===== src/rtl/yrv_aux_uart_pkg.sv =====
// Shared types and default constants for the YRV auxiliary UART receiver.
package yrv_aux_uart_pkg;

  typedef enum logic [2:0] {
    IDLE,
    START,
    DATA,
    STOP,
    WAIT_HIGH
  } rx_state_t;

  localparam int DEF_CLKS_PER_BIT = 430;
  localparam int DEF_FIFO_DEPTH   = 4;

endpackage


===== src/rtl/yrv_aux_uart_fifo.sv =====
// Receive FIFO: power-of-two depth, wrapping pointers, head shown combinationally.
// A push while full is accepted only when a pop happens in the same cycle.
module yrv_aux_uart_fifo
  import yrv_aux_uart_pkg::*;
#(
  parameter int DEPTH = DEF_FIFO_DEPTH,
  parameter int WIDTH = 8
) (
  input  logic             clk,
  input  logic             resetn,
  input  logic             push,
  input  logic [WIDTH-1:0] push_data,
  input  logic             pop,
  output logic             full,
  output logic             empty,
  output logic [WIDTH-1:0] head_data
);

  localparam int AW = $clog2(DEPTH);

  logic [WIDTH-1:0] mem [DEPTH];
  logic [AW-1:0]    wr_ptr;
  logic [AW-1:0]    rd_ptr;
  logic [AW:0]      count;
  logic             wr_en;
  logic             rd_en;

  assign full  = (count == (AW+1)'(DEPTH));
  assign empty = (count == '0);
  assign wr_en = push && (!full || pop);
  assign rd_en = pop && !empty;

  // NOTE: the storage array is deliberately not reset; the head output is forced to zero while empty instead.
  // Write the incoming byte at the tail.
  always_ff @(posedge clk) begin
    if (wr_en) mem[wr_ptr] <= push_data;
  end

  // Pointer and occupancy bookkeeping; pointers wrap modulo DEPTH.
  always_ff @(posedge clk) begin
    if (!resetn) begin
      wr_ptr <= '0;
      rd_ptr <= '0;
      count  <= '0;
    end else begin
      if (wr_en) wr_ptr <= wr_ptr + 1'b1;
      if (rd_en) rd_ptr <= rd_ptr + 1'b1;
      case ({wr_en, rd_en})
        2'b10:   count <= count + 1'b1;
        2'b01:   count <= count - 1'b1;
        default: count <= count;
      endcase
    end
  end

  assign head_data = empty ? '0 : mem[rd_ptr];

endmodule


===== src/rtl/yrv_aux_uart_rx.sv =====
// YRV auxiliary UART receiver: 8N1, fixed clocks-per-bit, synchronous active-low reset.
// Define YRV_AUX_UART_RX_FIFO_EN to buffer bytes in a FIFO_DEPTH-entry FIFO;
// otherwise a single holding register is used and FIFO_DEPTH is ignored.
module yrv_aux_uart_rx
  import yrv_aux_uart_pkg::*;
#(
  parameter int CLKS_PER_BIT = DEF_CLKS_PER_BIT,
  parameter int FIFO_DEPTH   = DEF_FIFO_DEPTH
) (
  input  logic       clk,
  input  logic       resetn,
  input  logic       aux_uart_rx,
  output logic [7:0] rx_data,
  output logic       rx_valid,
  input  logic       rx_ready,
  output logic       frame_err,
  output logic       overrun,
  output logic       busy
);

  localparam int TW = $clog2(CLKS_PER_BIT);
  localparam logic [TW-1:0] HALF_M1 = TW'(CLKS_PER_BIT / 2 - 1);
  localparam logic [TW-1:0] FULL_M1 = TW'(CLKS_PER_BIT - 1);

  // Reject illegal configurations at elaboration.
  if (CLKS_PER_BIT < 16 || FIFO_DEPTH < 2 || FIFO_DEPTH > 16 ||
      (FIFO_DEPTH & (FIFO_DEPTH - 1)) != 0) begin : g_bad_param
    $error("yrv_aux_uart_rx: illegal CLKS_PER_BIT or FIFO_DEPTH");
  end

  logic          rx_meta;
  logic          rx_s;
  rx_state_t     state;
  rx_state_t     state_d;
  logic [TW-1:0] timer;
  logic [2:0]    bit_idx;
  logic [7:0]    shift;
  logic          timer_clr;
  logic          sample_bit;
  logic          push;
  logic          ferr_d;
  logic          overrun_d;
  logic          pop;

  // Two-flop synchronizer; resets to the idle line level.
  always_ff @(posedge clk) begin
    if (!resetn) begin
      rx_meta <= 1'b1;
      rx_s    <= 1'b1;
    end else begin
      rx_meta <= aux_uart_rx;
      rx_s    <= rx_meta;
    end
  end

  // State register.
  always_ff @(posedge clk) begin
    if (!resetn) state <= IDLE;
    else         state <= state_d;
  end

  // NOTE: every combinational output gets a default first so no path can infer a latch.
  // Next-state and per-cycle control decisions.
  always_comb begin
    state_d    = state;
    timer_clr  = 1'b0;
    sample_bit = 1'b0;
    push       = 1'b0;
    ferr_d     = 1'b0;
    case (state)
      IDLE: begin
        if (!rx_s) begin
          state_d   = START;
          timer_clr = 1'b1;
        end
      end
      START: begin
        if (timer == HALF_M1) begin
          timer_clr = 1'b1;
          state_d   = rx_s ? IDLE : DATA;
        end
      end
      DATA: begin
        if (timer == FULL_M1) begin
          timer_clr  = 1'b1;
          sample_bit = 1'b1;
          if (bit_idx == 3'd7) state_d = STOP;
        end
      end
      STOP: begin
        if (timer == FULL_M1) begin
          timer_clr = 1'b1;
          if (rx_s) begin
            push    = 1'b1;
            state_d = IDLE;
          end else begin
            ferr_d  = 1'b1;
            state_d = WAIT_HIGH;
          end
        end
      end
      WAIT_HIGH: begin
        if (rx_s) state_d = IDLE;
      end
      default: state_d = IDLE;
    endcase
  end

  // Bit timer, bit index, LSB-first shift register and registered flag pulses.
  always_ff @(posedge clk) begin
    if (!resetn) begin
      timer     <= '0;
      bit_idx   <= '0;
      shift     <= '0;
      frame_err <= 1'b0;
      overrun   <= 1'b0;
    end else begin
      if (timer_clr || state == IDLE || state == WAIT_HIGH) timer <= '0;
      else                                                  timer <= timer + 1'b1;
      if (state == IDLE)   bit_idx <= '0;
      else if (sample_bit) bit_idx <= bit_idx + 1'b1;
      if (sample_bit) shift <= {rx_s, shift[7:1]};
      frame_err <= ferr_d;
      overrun   <= overrun_d;
    end
  end

  assign pop  = rx_valid && rx_ready;
  assign busy = (state != IDLE);

`ifdef YRV_AUX_UART_RX_FIFO_EN
  logic fifo_full;
  logic fifo_empty;

  yrv_aux_uart_fifo #(
    .DEPTH (FIFO_DEPTH),
    .WIDTH (8)
  ) u_fifo (
    .clk       (clk),
    .resetn    (resetn),
    .push      (push),
    .push_data (shift),
    .pop       (pop),
    .full      (fifo_full),
    .empty     (fifo_empty),
    .head_data (rx_data)
  );

  assign rx_valid  = !fifo_empty;
  assign overrun_d = push && fifo_full && !pop;
`else
  logic [7:0] hold_data;
  logic       hold_valid;

  // Single holding register; a push while occupied keeps the old byte.
  always_ff @(posedge clk) begin
    if (!resetn) begin
      hold_data  <= '0;
      hold_valid <= 1'b0;
    end else begin
      if (push && (!hold_valid || pop)) begin
        hold_data  <= shift;
        hold_valid <= 1'b1;
      end else if (pop) begin
        hold_valid <= 1'b0;
      end
    end
  end

  assign rx_data   = hold_data;
  assign rx_valid  = hold_valid;
  assign overrun_d = push && hold_valid && !pop;
`endif

endmodule


===== config.mk =====
export PLATFORM = ihp-sg13g2
export DESIGN_NAME = yrv_aux_uart_rx
export DESIGN_NICKNAME = d
export VERILOG_FILES = /design/src/rtl/yrv_aux_uart_pkg.sv /design/src/rtl/yrv_aux_uart_fifo.sv /design/src/rtl/yrv_aux_uart_rx.sv
export SDC_FILE = /design/constraint.sdc
export NUM_CORES = 1
export LEC_CHECK = 0
export BUFFER_PORTS_ARGS = -buffer_cell sg13g2_buf_4
export CORE_MARGIN = 35
export CORE_UTILIZATION = 50
export CTS_CLUSTER_SIZE = 7
export DETAILED_ROUTE_END_ITERATION = 8
export MAX_ROUTING_LAYER = Metal4
export PLACE_DENSITY = 0.78
export SYNTH_ARGS = -nofsm -noshare
export SYNTH_HDL_FRONTEND = slang
export SYNTH_SLANG_ARGS = --single-unit

===== constraint.sdc =====
create_clock -name clk -period 1.15 [get_ports clk]
set_input_delay 0.1725 -clock clk [delete_from_list [all_inputs] [get_ports clk]]
set_output_delay 0.1725 -clock clk [all_outputs]
set_load 0.02 [all_outputs]

==> metrics <==
status completed; root buf cell buf_4; setup repair after global routing missed its margin true; Post-Syn Instances 182; storage element area 0.00177 mm^2; # diodes 0; most frequent cells in the layout 36 x tiehi, 32 x dfrbpq_1, 25 x buf_4; fin nets 260; Core Box Area 0.00599 mm^2; Hold Path Class input pin to register; f_max 892 MHz; CTS buffer count 9; TritonCTS clock tree done; Cell Area, Synth 0.00314 mm^2; Residual DRC 0; worst rel slew slack 91.5%; largest net degree at the start of global routing 9; n_taps 0; Data required, critical path 1260 ps; Die Y 149 um; DRT Metal2 WL approximately 2.5 mm; chip width 149 um; WL final 4.96 mm; RePlAce Congestion roughly 0.58; share of cells above drive strength 1 between 10% and 20%; Reg clk slew, reported paths ~40 ps; vias per cell between 5 and 6; synth-to-layout area growth 24.5%; post-synthesis average cell area 17.3 um^2; first-pass GRT wire length 7.67 mm; Hold Crit Start aux_uart_rx; Hold Path End rx_meta; Worst R2R End bit_idx[2]; Antenna Violating Nets Remaining 0; CP cell instances nor2b_2 -> nand4_1 -> buf_2 -> buf_1 -> nor4_1 -> xnor2_1 -> nor2_1; Most used DFF post-synth dfrbpq_1; initial cell density of the core between 50% and 60%; post-synthesis sequential element count 36; Seq/Total Area, Yosys 56.2%; vias in the first global route 1386; DR pass1 iterations 4; Site Rows 20; final HPWL from detailed placement 3.63 mm; fin crit period 1120 ps; WL Metal3 2.31 mm; initial antenna violation count 0; Max stage delay on crit path 200 ps; Die Area 0.0223 mm^2; H-tree Lvls 3; Port Buffer Count 15; max-fanout violation count 0; Ports 16; period utilization 97.5%; Critical-path top delay cell dfrbpq_2; Layout Cells excl Fill around 260; worst-skew pair later-pin latency 220 ps; GRT Overall Usage ~4.2%; Final Max Tran Viols 0; max-cap viol count 0; CTS sink count 36; r2r worst-path depth 7; vias 1354; hold_buf cts 0; routed wire length per instance 19.2 um; final setup fails 0; post-layout util roughly two thirds; Netlist cell types 30; Worst Tran Pin Value 213 ps; worst endpoint data arrival time between 1000 and 1500 ps; final hold violations 0; most common cell after layout, fill and taps aside tiehi; Power per Cell Area about 600 mW/mm^2; worst vdd ir between 5 and 6 mV; top layer in use Metal4; critical-path maximum fanout 5; Metal4 WL 110 um; CTS Buffer Depth 2; launch point of the worst reg-to-reg path timer[8]; hold path depth 2; yosys warns 1; area of the multi-input gates 0.00127 mm^2; DRT iter0 DRCs between 60 and 70; placed instance count 240; Leak 146 nW; Startpoint Class register; Crit. End Element register; grt ovf 0; reg2reg setup slack approximately 29 ps; crit path kind register to register; clk_skew 6.03 ps; fillers 315
through the flow:
stage	power [mW]	area [um^2]	setup slack, ps	setup TNS [ps]	hold WS, ps
floorplan	1.75	3390	69.0	0	253
global placement	1.76	3630	5.75	0	260
detailed placement	1.76	3630	-20.1	-27.5	265
CTS	2.34	3790	-3.71	-9.46	110
global route	2.40	3910	-56.1	-496	104
finish	2.32	3910	29.0	0	115
critical path: cells and delay by family, from the launching register on:
kind,cells,cell delay [ps]
buf+inv,2,200
simple gates,4,460
xor+xnor,1,140
flops,1,200
worst max-delay path by stage:
stage | start | to | cells after the start
2_1_floorplan | timer[0] | rx_data[5] | 7
3_3_place_gp | timer[8] | shift[6] | 7
3_5_place_dp | timer[8] | shift[5] | 7
4_1_cts | timer[8] | rx_data[0] | 7
5_1_grt | timer[3] | shift[6] | 7
6_report | timer[8] | bit_idx[2] | 7
power by group:
part           switching [mW]  internal, mW
sequential            0.00354          1.69
combinational          0.0355        0.0175
clock                   0.277         0.297
sequential cells by signal (all words and copies together) (netlist names):
register	flops
state	3
rx_valid	1
overrun	1
bit_idx	3
rx_meta	1
shift	8
rx_s	1
frame_err	1
timer	9
rx_data	8
cell usage after synthesis, types with 3 or more instances:
cell	n	share of area, %
nand2_1	25	5.8
xnor2_1	7	3.2
nand2b_1	23	6.6
buf_1	3	0.69
nor2_1	18	4.2
nand4_1	3	1.0
a21oi_1	20	5.8
inv_1	6	1.0
nor4_1	3	1.0
xor2_1	4	1.8
nor3_1	3	0.87
dfrbpq_1	36	56
nand3_1	7	2.0
per-layer routing:
| layer | up-vias | global-route usage, % |
|---|---|---|
| Metal4 | 0 | 0 |
| Metal5 | - | - |
| Metal3 | 25 | 5.33 |
| Metal1 | 741 | - |
| Metal2 | 588 | 6.96 |
cell type report:
type / instances / share of cell area, %
inverters: 6 / 0.835
clock inverters: 4 / 0.557
clock buffers: 9 / 3.34
repair buffers: 36 / 10.7
flip-flops and latches: 36 / 45.3
multi-input cells: 131 / 32.6
tie cells: 36 / 6.68
logic make-up after synthesis:
group / after synthesis / synth area share [%]
simple gates: 94 / 26.2
flops: 36 / 56.2
compound gates: 25 / 7.51
buf+inv: 14 / 4.28
xor+xnor: 11 / 5.08
mux: 1 / 0.578
other cells: 1 / 0.231
timing repair:
item | 4_1_cts | 5_1_grt
resized for setup | 2 | 19
setup buffers | 0 | 5
pin swaps | 0 | 9
setup endpoints to repair | 9 | 27
No activity file was read; power rests on OpenSTA's default activity.
